===== config.mk =====
export PLATFORM = asap7
export DESIGN_NAME = jtdsp16_pcu
export DESIGN_NICKNAME = d
export VERILOG_FILES = /design/src/rtl/jtdsp16_pcu.sv
export SDC_FILE = /design/constraint.sdc
export NUM_CORES = 1
export LEC_CHECK = 0
export BUFFER_PORTS_ARGS = -buffer_cell BUFx4_ASAP7_75t_R
export CORE_MARGIN = 2.5
export CORE_UTILIZATION = 55
export CORNER = BC
export DETAILED_ROUTE_END_ITERATION = 10
export PLACE_DENSITY_LB_ADDON = 0.12
export SETUP_SLACK_MARGIN = 30.0
export SYNTH_ARGS = -nofsm -noshare
export SYNTH_HDL_FRONTEND = slang
export SYNTH_SLANG_ARGS = --single-unit

===== constraint.sdc =====
# times in ps, capacitances in fF
create_clock -name clk -period 430 [get_ports clk]
set_input_delay 21.5 -clock clk [delete_from_list [all_inputs] [get_ports clk]]
set_output_delay 21.5 -clock clk [all_outputs]
set_load 1 [all_outputs]

===== src/rtl/jtdsp16_pcu.sv =====
// Program control unit: PC sequencing, a circular return stack, nested
// zero-overhead do-loops and single-level interrupt entry/return.
module jtdsp16_pcu #(
  parameter int AW      = 16,
  parameter int SDEPTH  = 4,
  parameter int LDEPTH  = 2,
  parameter int CW      = 7,
  parameter int IRQ_VEC = 1
) (
  input  logic          clk,
  input  logic          rst_n,
  input  logic          cen,
  input  logic          halt,
  input  logic          go,
  input  logic          call,
  input  logic          ret,
  input  logic          iret,
  input  logic [AW-1:0] target,
  input  logic          do_start,
  input  logic [3:0]    do_len,
  input  logic [CW-1:0] do_cnt,
  input  logic          irq,
  input  logic          no_int,
  output logic [AW-1:0] rom_addr,
  output logic [AW-1:0] pi,
  output logic          iack,
  output logic          in_irq,
  output logic          do_active,
  output logic          stk_ovf,
  output logic          stk_udf,
  output logic          loop_ovf
);
  localparam int SPW = $clog2(SDEPTH);
  localparam int SCW = $clog2(SDEPTH + 1);
  localparam int LCW = $clog2(LDEPTH + 1);

  logic [AW-1:0]  pc_r, pi_r;
  logic           in_irq_r, iack_r;
  logic [AW-1:0]  stk_r [SDEPTH];
  logic [SPW-1:0] sp_r;
  logic [SCW-1:0] scnt_r;
  logic [AW-1:0]  lhead_r [LDEPTH];
  logic [AW-1:0]  lend_r  [LDEPTH];
  logic [CW-1:0]  lleft_r [LDEPTH];
  logic [LCW-1:0] lcnt_r;
  logic           stk_ovf_r, stk_udf_r, loop_ovf_r;

  logic [AW-1:0]  pc_inc_s, len_s, pc_nx_s, pi_nx_s;
  logic [AW-1:0]  top_head_s, top_end_s;
  logic [CW-1:0]  top_left_s;
  logic [LCW-1:0] ltop_s;
  logic           do_active_s, lend_hit_s, irq_ok_s, in_irq_nx_s;
  logic           push_s, pop_s, udf_s, lpush_s, lpop_s, ldec_s, lovf_s;

  assign pc_inc_s    = pc_r + {{(AW-1){1'b0}}, 1'b1};
  assign len_s       = (do_len == 4'd0) ? {{(AW-1){1'b0}}, 1'b1} : AW'(do_len);
  assign do_active_s = (lcnt_r != {LCW{1'b0}});
  assign ltop_s      = lcnt_r - {{(LCW-1){1'b0}}, 1'b1};
  assign lend_hit_s  = do_active_s && (pc_r == top_end_s);
  assign irq_ok_s    = irq && !in_irq_r && !no_int && !halt && !do_active_s &&
                       !(call || go || ret || iret || do_start);

  // Select the top loop-stack entry without an out-of-range index when empty
  always_comb begin
    top_head_s = {AW{1'b0}};
    top_end_s  = {AW{1'b0}};
    top_left_s = {CW{1'b0}};
    for (int i = 0; i < LDEPTH; i++) begin
      if (LCW'(i) == ltop_s) begin
        top_head_s = lhead_r[i];
        top_end_s  = lend_r[i];
        top_left_s = lleft_r[i];
      end else begin
        top_head_s = top_head_s;
      end
    end
  end

  // Next-PC priority resolution and stack operation decode
  always_comb begin
    pc_nx_s     = pc_r;
    pi_nx_s     = pi_r;
    in_irq_nx_s = in_irq_r;
    push_s  = 1'b0;
    pop_s   = 1'b0;
    udf_s   = 1'b0;
    lpush_s = 1'b0;
    lpop_s  = 1'b0;
    ldec_s  = 1'b0;
    lovf_s  = 1'b0;
    if (halt) begin
      pc_nx_s = pc_r;
    end else if (irq_ok_s) begin
      pi_nx_s     = pc_inc_s;
      pc_nx_s     = AW'(IRQ_VEC);
      in_irq_nx_s = 1'b1;
    end else if (call) begin
      push_s  = 1'b1;
      pc_nx_s = target;
    end else if (go) begin
      pc_nx_s = target;
    end else if (ret) begin
      if (scnt_r != {SCW{1'b0}}) begin
        pop_s   = 1'b1;
        pc_nx_s = stk_r[sp_r - {{(SPW-1){1'b0}}, 1'b1}];
      end else begin
        udf_s   = 1'b1;
        pc_nx_s = pc_inc_s;
      end
    end else if (iret) begin
      pc_nx_s     = pi_r;
      in_irq_nx_s = 1'b0;
    end else if (lend_hit_s) begin
      if (top_left_s > {{(CW-1){1'b0}}, 1'b1}) begin
        ldec_s  = 1'b1;
        pc_nx_s = top_head_s;
      end else begin
        lpop_s  = 1'b1;
        pc_nx_s = top_end_s + {{(AW-1){1'b0}}, 1'b1};
      end
    end else if (do_start) begin
      if (do_cnt == {CW{1'b0}}) begin
        pc_nx_s = pc_inc_s + len_s;
      end else if (lcnt_r == LCW'(LDEPTH)) begin
        lovf_s  = 1'b1;
        pc_nx_s = pc_inc_s;
      end else begin
        lpush_s = 1'b1;
        pc_nx_s = pc_inc_s;
      end
    end else begin
      pc_nx_s = pc_inc_s;
    end
  end

  // State registers; the return stack overwrites its oldest entry when full
  always_ff @(posedge clk) begin
    if (!rst_n) begin
      pc_r       <= {AW{1'b0}};
      pi_r       <= {AW{1'b0}};
      in_irq_r   <= 1'b0;
      iack_r     <= 1'b0;
      sp_r       <= {SPW{1'b0}};
      scnt_r     <= {SCW{1'b0}};
      lcnt_r     <= {LCW{1'b0}};
      stk_ovf_r  <= 1'b0;
      stk_udf_r  <= 1'b0;
      loop_ovf_r <= 1'b0;
      for (int i = 0; i < SDEPTH; i++) stk_r[i] <= {AW{1'b0}};
      for (int i = 0; i < LDEPTH; i++) begin
        lhead_r[i] <= {AW{1'b0}};
        lend_r[i]  <= {AW{1'b0}};
        lleft_r[i] <= {CW{1'b0}};
      end
    end else if (cen) begin
      pc_r     <= pc_nx_s;
      pi_r     <= pi_nx_s;
      in_irq_r <= in_irq_nx_s;
      iack_r   <= irq_ok_s;
      if (push_s) begin
        stk_r[sp_r] <= pc_inc_s;
        sp_r        <= sp_r + {{(SPW-1){1'b0}}, 1'b1};
        if (scnt_r == SCW'(SDEPTH)) stk_ovf_r <= 1'b1;
        else scnt_r <= scnt_r + {{(SCW-1){1'b0}}, 1'b1};
      end else if (pop_s) begin
        sp_r   <= sp_r - {{(SPW-1){1'b0}}, 1'b1};
        scnt_r <= scnt_r - {{(SCW-1){1'b0}}, 1'b1};
      end
      if (udf_s) stk_udf_r <= 1'b1;
      if (lovf_s) loop_ovf_r <= 1'b1;
      if (lpush_s) begin
        for (int i = 0; i < LDEPTH; i++) begin
          if (LCW'(i) == lcnt_r) begin
            lhead_r[i] <= pc_inc_s;
            lend_r[i]  <= pc_r + len_s;
            lleft_r[i] <= do_cnt;
          end
        end
        lcnt_r <= lcnt_r + {{(LCW-1){1'b0}}, 1'b1};
      end else if (ldec_s) begin
        for (int i = 0; i < LDEPTH; i++) begin
          if (LCW'(i) == ltop_s) lleft_r[i] <= lleft_r[i] - {{(CW-1){1'b0}}, 1'b1};
        end
      end else if (lpop_s) begin
        lcnt_r <= ltop_s;
      end
    end
  end

  assign rom_addr  = pc_r;
  assign pi        = pi_r;
  assign iack      = iack_r;
  assign in_irq    = in_irq_r;
  assign do_active = do_active_s;
  assign stk_ovf   = stk_ovf_r;
  assign stk_udf   = stk_udf_r;
  assign loop_ovf  = loop_ovf_r;
endmodule


==> out/qor.yml, run 1 <==
ir_drop_mv: 4.123
final-max-slew-violation-count: 0
syn_avg_cell_area_sq_um: 0.1199
synthArstFlopShare_pct: 0
synth_seq_area_share_pct: 32.02
finalCriticalPeriod_ps: 392.7
first_pass_grt_wire_length_um: 6763
grt_start_max_net_pins: 85
cts.hold.buffers_added: 18
detailed_route_wl_um: 4594
postSynthCellCount: 1413
synthDistinctLibCells: 40
synth.cells.most_frequent: "DFFHQNx1_ASAP7_75t_R, INVx1_ASAP7_75t_R, AND3x1_ASAP7_75t_R"
number_of_global_route_vias_before_repair: 11530
postRouteAntennaNets: 0
min_period_over_period_pct: 91.32
m2_length_um: 1787
synth_area_leaders: "DFFHQNx1_ASAP7_75t_R, AND3x1_ASAP7_75t_R, AO21x1_ASAP7_75t_R, OR3x1_ASAP7_75t_R, NAND2x1_ASAP7_75t_R"
gp_congestion: 0.6105
status: "complete, no violations"
synth_area_leader_cell: "DFFHQNx1_ASAP7_75t_R"
hold_path.class: "primary input to register"
detailroute.via_count: 13770
cts_tree: "done"
drt_drc: 0
layout.nets: 1490
hold-path-cell-count: 2
worstSetupPathType: "register to register"
final_layout_size_suffix_gt1_share_pct: 29.18
num_rows: 64
clkSlewWorstSetupHoldPaths_ps: 16
detailroute.wirelength.m4_um: 629
synth.cell_area_sq_um: 169.4
clock_latency_ps: 66
post_cts_resized: 0
synth.yosys.warnings: 1
dieArea_sq_um: 508.5
power.static_leakage_nw: 125.4
cts.htree.levels: 4
unrepaired_setup_endpoints_after_global_routing: "false"
synth_flop_cell: "DFFHQNx1_ASAP7_75t_R"
effective_utilization_at_floorplan_pct: 56.03
grt_use_total_pct: 10.57
achievable-frequency_ghz: 2.547
timing.final.hold_violations: 0
endpoint_kind: "register"
arrival_ps: 452
place_hpwl_um: 3323
synth.most_common_cell: "DFFHQNx1_ASAP7_75t_R"
post-route-cell-area_sq_um: 181.8
crit_path_required_time_ps: 489
max_cap_violations: 0
pin_count: 76
yosys_register_bits: 186
setup_viol: 0
yosys.area.top_type_share_pct: 32.02
slew-limit-headroom_pct: 26.42
worst-r2r-cell-count: 11
number_of_placed_instances_with_taps_included: 1532
synth.net_count: 1455
post-cts-setup-buffer-count: 0
critical_path_peak_fanout: 31
tightest_slew_ps: 235.5
route.detailed.wl_per_inst_um: 2.893
first_pass_iters: 4
globalRoute.totalOverflow: 0
numCtsBuffers: 17
dpl_cell_area_sq_um: 174.9
worst_setup_path_start_kind: "register"
vias_per_cell: 8.670
cts_buffer_depth: 2
final-instance-count-excl-fill: 1588
fin_tns_setup_ps: 0
m3_length_um: 2083
clock_tree.root_cell: "BUFx4_ASAP7_75t_R"
tritoncts_num_sinks: 186
chipHeight_um: 22.55
drt_first_iter_violations: 354
signed_area_change_from_the_synthesized_netlist_to_the_final_layout_pct: 7.324
die-width_um: 22.55
coreArea_sq_um: 302.3
numPortBuffers: 75
finalClockSkew_ps: 5.561
power_per_cell_area_nw_per_um2: 7720
antenna_cells_inserted: 0
-- final cells by class --
cell class                 count  area [sq um]
fill                        1650         120.5
multi-input combinational    963         100.3
sequential                   186         54.25
timing repair buffer         119         11.43
inverter                     161         7.071
clock buffer                  20         3.791
tap                          128         3.732
clock inverter                11         1.283
-- registers in the layout (all words and copies together), names as in the netlist --
signal,cells
loop_ovf,1
in_irq,1
stk_ovf,1
lcnt_r,2
pi,16
lend_r,32
lhead_r,32
rom_addr,16
stk_udf,1
iack,1
stk_r,64
lleft_r,14
sp_r,2
scnt_r,3
-- cells by family (layout without fill, tap and decap cells) --
family,after synthesis,after routing,share of synthesized area (%)
xor gates and xnor gates,56,56,5.327
AOI/OAI and AO/OA,420,420,27.42
DFF,186,186,32.02
buffers and inverters,264,311,8.805
adders and majority gates,4,4,0.4820
and+or+nand+nor,483,483,25.95
-- cell usage in the layout (no fill, tap or decap), drive strengths merged, types with 5 or more instances in the layout --
cell type  count
DFFHQN       186
INV          171
BUF          139
AND3         127
AO21         125
OR3           95
NAND2         92
OA21          70
OA211         67
AND2          57
OAI21         55
XNOR2         51
NOR2          30
AO22          30
OR4           27
OAI22         20
OR2           16
AO32          16
AND4          16
AOI21          9
AOI22          8
OR5            8
AO221          8
AND5           6
NAND3          6
XOR2           5
-- metal layers --
metal  vias up  share of wire, %  track usage [%]
M5           4               2.0            1.679
M3        1106                45            19.89
M4          75                14            3.494
M1        5020                 -                -
M2        7559                39            26.19
M6           4                 0                0
M7           -             0.065                0
-- worst max-delay path, cell delays in order, from the launching register on --
cell	delay, ps
DFFHQNx1_ASAP7_75t_R	40
INVx1_ASAP7_75t_R	26
BUFx3_ASAP7_75t_R	29
OR3x1_ASAP7_75t_R	31
NAND3x1_ASAP7_75t_R	18
AND4x1_ASAP7_75t_R	23
AND5x1_ASAP7_75t_R	40
NAND3x1_ASAP7_75t_R	14
BUFx3_ASAP7_75t_R	31
NAND2x1_ASAP7_75t_R	74
OR3x1_ASAP7_75t_R	26
OAI21x1_ASAP7_75t_R	8
-- per-stage QoR --
stage	utilization, %	setup slack [ps]	hold WS (ps)	power, mW
global route	60.14	34.14	0.3855	1.431
floorplan	-	81.87	23.18	0.8439
global placement	57.86	52.37	34.47	0.8836
finish	60.14	37.32	0.7015	1.404
CTS	59.97	57.63	0.2461	1.402
detailed placement	57.86	47.19	34.44	0.8842
-- power breakdown --
part	internal, mW	switching, mW
logic	0.0884	0.107
clock network	0.263	0.272
registers	0.660	0.0138
total	1.01	0.392
-- final timing paths --
kind                                     from        endpoint  slack, ps
worst min-delay path                    rst_n        loop_ovf        0.7
worst min register to register  lhead_r[0][6]   lhead_r[0][6]         35
worst max-delay path                lcnt_r[0]  lhead_r[0][24]         37
worst max register to register      lcnt_r[0]  lhead_r[0][24]         37
(Power assumes the default switching activity.)
==> run 2: changes to the inputs <==
Settings changed: CORE_MARGIN 2.5 to 3.
==> out/qor.yml, run 2 (synthesis results as in run 1) <==
status: "complete, no violations"  # unchanged
gp_congestion: 0.6144  # was 0.6105
largestRegisters: "stk_r: 64 flops, lend_r: 32 flops, lhead_r: 32 flops"  # unchanged
hold_path.class: "primary input to register"  # unchanged
crit_path_required_time_ps: 492  # was 489 ps
pin_count: 76  # unchanged
hold-worst-slack_ps: 3.720  # was 0.7015 ps
detailedPlace.worstSlack_ps: 49.45  # was 47.19 ps
final_layout_size_suffix_gt1_share_pct: 29.32  # was 29.18%
numPortBuffers: 75  # unchanged
drt_drc: 0  # unchanged
slowest_delay_ps: 73  # was 74 ps
cts_tree: "done"  # unchanged
final-max-slew-violation-count: 0  # unchanged
power_per_cell_area_nw_per_um2: 8024  # was 7720 nW/um^2
final_cell_mix: "DFFHQNx1_ASAP7_75t_R, INVx1_ASAP7_75t_R, AND3x1_ASAP7_75t_R, AO21x1_ASAP7_75t_R, OR3x1_ASAP7_75t_R"  # unchanged
largest_register_ffs: 64  # unchanged
arrival_ps: 444  # was 452 ps
critical_path_peak_fanout: 14  # was 31
number_of_fill_cells: 1641  # was 1650
worst_setup_path_start_kind: "register"  # unchanged
largest_register: "stk_r"  # unchanged
final-instance-count-excl-fill: 1591  # was 1588
min_period_over_period_pct: 88.85  # was 91.32%
globalRoute.totalOverflow: 0  # unchanged
clkSlewWorstSetupHoldPaths_ps: 16  # about the same
detailed_route_wl_um: 4627  # was 4594 um
max_cap_violations: 0  # unchanged
finalCriticalPeriod_ps: 382.1  # was 392.7 ps
power.static_leakage_nw: 126.4  # was 125.4 nW
route.detailed.wl_per_inst_um: 2.908  # was 2.893 um
worstSetupPathType: "register to register"  # unchanged
cts_buffer_depth: 2  # unchanged
dieArea_sq_um: 554.6  # was 508.5 sq um
endpoint_kind: "register"  # unchanged
finalWorstSetupSlack_ps: 47.93  # was 37.32 ps
power_internal_mw: 1.076  # was 1.011 mW
p_clk_share_pct: 40.8  # was 38.1%
tightest_slew_ps: 170.1  # was 235.5 ps
post-route-cell-area_sq_um: 183.2  # was 181.8 sq um
detailroute.via_count: 13750  # was 13770
vias_per_cell: 8.642  # was 8.670
path_cells: "OR3x1, NAND2x1, NAND2x1, INVx1, FAx1, OR4x1, OR4x1, OR4x1, XOR2x2, AOI21x1, AO21x1"  # was INVx1, BUFx3, OR3x1, NAND3x1, AND4x1, AND5x1, NAND3x1, BUFx3, NAND2x1, OR3x1, OAI21x1
timing.final.hold_violations: 0  # unchanged
unrepaired_setup_endpoints_after_global_routing: "false"  # unchanged
p_sw_share_pct: 26.78  # was 27.96%
first_pass_grt_wire_length_um: 6820  # was 6763 um
clock_latency_ps: 67  # was 66 ps
tritoncts_num_sinks: 186  # unchanged
grt_start_max_net_pins: 85  # unchanged
first_pass_iters: 4  # unchanged
mostFrequentLayoutCell: "DFFHQNx1_ASAP7_75t_R"  # unchanged
setup_viol: 0  # unchanged
fin_tns_setup_ps: 0  # unchanged
numCtsBuffers: 17  # unchanged
power.combinational.fraction_pct: 13.2  # was 13.9%
cp_common_cell: "OR4x1_ASAP7_75t_R"
chipHeight_um: 23.55  # was 22.55 um
antenna_cells_inserted: 0  # unchanged
post-cts-setup-buffer-count: 0  # unchanged
postRouteAntennaNets: 0  # unchanged
effective_utilization_at_floorplan_pct: 56.03  # unchanged
place_hpwl_um: 3405  # was 3323 um
ir_drop_mv: 3.200  # was 4.123 mV
seq_power_share_pct: 46.0  # was 48.0%
number_of_global_route_vias_before_repair: 11630  # was 11530
slew-limit-headroom_pct: 46.85  # was 26.42%
die-width_um: 23.55  # was 22.55 um
achievable-frequency_ghz: 2.617  # was 2.547 GHz
finalCoreUtilization_pct: 60.59  # was 60.14%
coreArea_sq_um: 302.3  # unchanged
layout.nets: 1492  # was 1490
num_rows: 64  # unchanged
post_route_total_power_mw: 1.470  # was 1.404 mW
drt_first_iter_violations: 296  # was 354
number_of_placed_instances_with_taps_included: 1534  # was 1532
finalClockSkew_ps: 5.799  # was 5.561 ps
clock_tree.root_cell: "BUFx4_ASAP7_75t_R"  # unchanged
cts.htree.levels: 4  # unchanged
signed_area_change_from_the_synthesized_netlist_to_the_final_layout_pct: 8.133  # was 7.324%
power.switching_uw: 393.6  # was 392.4 uW
grt_use_total_pct: 9.714  # was 10.57%
cell_with_the_largest_stage_delay_on_the_worst_path: "DFFHQNx1_ASAP7_75t_R"  # was NAND2x1_ASAP7_75t_R
dpl_cell_area_sq_um: 175.1  # was 174.9 sq um
[run 2: changes by cell type in the layout (fill, tap and decap cells not counted), sizes merged]
cell,previous run,this run
CKINVDC,1,3
BUF,139,145
INV,171,166
[run 2: what timing repair did]
item | 4_1_cts | 5_1_grt
resized for setup | 0 | 0
hold buffers | 22 | 3
endpoints found under the hold margin | 25 | 3
[run 2: path summary, 6_finish.rpt]
path / from / to / slack [ps] / cells after the start
max: rom_addr[0] / rom_addr[14] / 48 / 11
min: target[3] / rom_addr[3] / 4 / 4
max reg2reg: rom_addr[0] / rom_addr[14] / 48 / 11
min reg2reg: lhead_r[0][17] / lhead_r[0][17] / 35 / 1
[run 2: layout make-up]
cell class	instances	area [sq um]	share of cell area [%]
multi-input combinational	963	100.3	54.73
inverter	161	7.071	3.860
clock buffer	24	4.811	2.627
timing repair buffer	121	11.61	6.336
tap	128	3.732	2.038
clock inverter	8	1.458	0.7959
sequential	186	54.25	29.62
[run 2: critical path: cells and delay by family (launching register included)]
family	cells	cell delay, ps
compound gates	2	24
xor+xnor	1	27
fa+ha+maj	1	41
buf+inv	1	32
flops	1	73
simple gates	6	176
[run 2: per-layer routing]
layer	part of all wire (%)	vias to the layer above	routed length (um)	track usage [%]
M1	-	5025	-	-
M2	38	7516	1747	23.79
M3	45	1128	2093	18.40
M4	15	81	692	3.260
M5	2.1	0	95	1.695
M6	0	0	0	0
M7	0	-	0	0
[run 2: power groups by stage]
stage	combinational, mW	clock (mW)	sequential (mW)
6_report	0.195	0.599	0.676
5_1_grt	0.201	0.618	0.676
4_1_cts	0.192	0.602	0.676
3_5_place_dp	0.187	0	0.698
3_3_place_gp	0.187	0	0.698
2_1_floorplan	0.157	0	0.687
==> run 3: changes to the inputs <==
Clock period 430 ps to 380 ps, I/O delays scaled along.
==> out/qor.yml, run 3 (synthesis results as in run 1) <==
status: "complete, no violations"  # unchanged
grt_use_total_pct: 9.933  # was 9.714%
finalCoreUtilization_pct: 61.53  # was 60.59%
finalCriticalPeriod_ps: 342.5  # was 382.1 ps
largest_register: "stk_r"  # unchanged
setup_viol: 0  # unchanged
number_of_global_route_vias_before_repair: 11790  # was 11630
mostFrequentLayoutCell: "DFFHQNx1_ASAP7_75t_R"  # unchanged
antenna_cells_inserted: 0  # unchanged
power.static_leakage_nw: 129.9  # was 126.4 nW
place_hpwl_um: 3484  # was 3405 um
m3_length_um: 2175  # was 2093 um
drt_drc: 0  # unchanged
unrepaired_setup_endpoints_after_global_routing: "false"  # unchanged
final_layout_size_suffix_gt1_share_pct: 31.58  # was 29.32%
largestRegisters: "stk_r: 64 flops, lend_r: 32 flops, lhead_r: 32 flops"  # unchanged
route.detailed.wl_per_inst_um: 2.915  # was 2.908 um
gp_congestion: 0.6141  # was 0.6144
worstSetupPathType: "register to register"  # unchanged
timing.final.hold_violations: 0  # unchanged
m2_length_um: 1789  # was 1747 um
worst_setup_path_start_kind: "register"  # unchanged
fin_tns_setup_ps: 0  # unchanged
final-max-slew-violation-count: 0  # unchanged
cell_with_the_largest_stage_delay_on_the_worst_path: "DFFHQNx2_ASAP7_75t_R"  # was DFFHQNx1_ASAP7_75t_R
worst-r2r-cell-count: 13  # was 11
first_pass_grt_wire_length_um: 6961  # was 6820 um
tritoncts_num_sinks: 186  # unchanged
max_cap_violations: 0  # unchanged
chipHeight_um: 23.55  # unchanged
achievable-frequency_ghz: 2.920  # was 2.617 GHz
cts_buffer_depth: 2  # unchanged
hold-path-cell-count: 4  # unchanged
clock_tree.root_cell: "BUFx4_ASAP7_75t_R"  # unchanged
number_of_fill_cells: 1665  # was 1641
signed_area_change_from_the_synthesized_netlist_to_the_final_layout_pct: 9.811  # was 8.133%
vias_per_cell: 8.503  # was 8.642
layout.nets: 1530  # was 1492
die-width_um: 23.55  # unchanged
slew-limit-headroom_pct: 51.20  # was 46.85%
detailed_route_wl_um: 4748  # was 4627 um
ir_drop_mv: 3.205  # was 3.200 mV
hold_path.class: "primary input to register"  # unchanged
finalClockSkew_ps: 11.85  # was 5.799 ps
dieArea_sq_um: 554.6  # unchanged
numPortBuffers: 75  # unchanged
min_period_over_period_pct: 90.13  # was 88.85%
postRouteAntennaNets: 0  # unchanged
detailroute.via_count: 13850  # was 13750
endpoint_kind: "register"  # unchanged
path_cells: "NOR2x1, FAx1, INVx1, FAx1, FAx1, NAND2x1, OR3x1, OR3x1, OR2x2, OR3x1, NAND2x1, AND3x1, AO21x1"  # was OR3x1, NAND2x1, NAND2x1, INVx1, FAx1, OR4x1, OR4x1, OR4x1, XOR2x2, AOI21x1, AO21x1
final_cell_mix: "DFFHQNx1_ASAP7_75t_R, INVx1_ASAP7_75t_R, AND3x1_ASAP7_75t_R, AO21x1_ASAP7_75t_R, OR3x1_ASAP7_75t_R"  # unchanged
largest_register_ffs: 64  # unchanged
clkSlewWorstSetupHoldPaths_ps: 15  # was 16 ps
grt_start_max_net_pins: 67  # was 85
arrival_ps: 398  # was 444 ps
crit_path_required_time_ps: 436  # was 492 ps
first_pass_iters: 4  # unchanged
slowest_delay_ps: 57  # was 73 ps
power_per_cell_area_nw_per_um2: 8887  # was 8024 nW/um^2
cts_tree: "done"  # unchanged
pin_count: 76  # unchanged
drt_first_iter_violations: 298  # was 296
num_rows: 64  # unchanged
globalRoute.totalOverflow: 0  # unchanged
cts.htree.levels: 4  # unchanged
numCtsBuffers: 17  # unchanged
clock_latency_ps: 72  # was 67 ps
critical_path_peak_fanout: 8  # was 14
detailroute.wirelength.m4_um: 672  # was 692 um
effective_utilization_at_floorplan_pct: 56.03  # unchanged
coreArea_sq_um: 302.3  # unchanged
tightest_slew_ps: 156.2  # was 170.1 ps
run 3: path summary, 6_finish.rpt:
check | slack, ps | endpoint | startpoint
max | 38 | lend_r[0][14] | rom_addr[0]
min | 5 | rom_addr[4] | target[4]
max reg2reg | 38 | lend_r[0][14] | rom_addr[0]
min reg2reg | 35 | lhead_r[0][20] | lhead_r[0][20]
run 3: layout make-up:
type	count	area (sq um)	share of cell area, %
well taps	128	3.732	2.006
multi-input cells	963	100.6	54.06
clock inverters	10	1.166	0.6270
inverters	161	7.100	3.817
repair buffers	159	14.73	7.916
flip-flops and latches	186	54.27	29.17
clock buffers	22	4.461	2.398
run 3: power breakdown:
group          internal (mW)  switching (mW)
Combinational          0.107           0.126
Sequential             0.747          0.0144
Clock                  0.349           0.310
run 3: metal layers:
| layer | part of all wire, % | track usage, % | vias to the layer above |
|---|---|---|---|
| M7 | 0 | 0 | - |
| M2 | 38 | 24.23 | 7579 |
| M4 | 14 | 3.267 | 99 |
| M3 | 46 | 18.82 | 1070 |
| M1 | - | - | 5100 |
| M6 | 0.084 | 0 | 0 |
| M5 | 2.2 | 1.887 | 4 |
run 3: metrics by stage:
stage	hold slack [ps]	power, mW	cell area (sq um)	cells	setup WS [ps]
floorplan	20.68	0.9550	169.4	1413	31.87
global placement	34.39	1.003	176.7	1553	22.10
detailed placement	34.73	1.004	176.7	1553	17.33
CTS	0.3035	1.646	184.9	1621	31.58
global route	0.7424	1.681	186.0	1629	30.53
finish	4.795	1.653	186.0	1629	37.52
run 3: what timing repair did:
item                                   in CTS  in global routing
setup endpoints to repair                  10                 40
pin swaps                                   1                  2
setup buffers                               0                  5
gates resized for setup                     0                  8
hold buffers                               36                  3
endpoints found under the hold margin      41                  5
run 3: critical path: cells and delay by family, from the launching register on:
kind            cells  cell delay (ps)
compound gates      1               15
fa+ha+maj           3               66
buf+inv             1               13
flops               1               57
simple gates        8              175
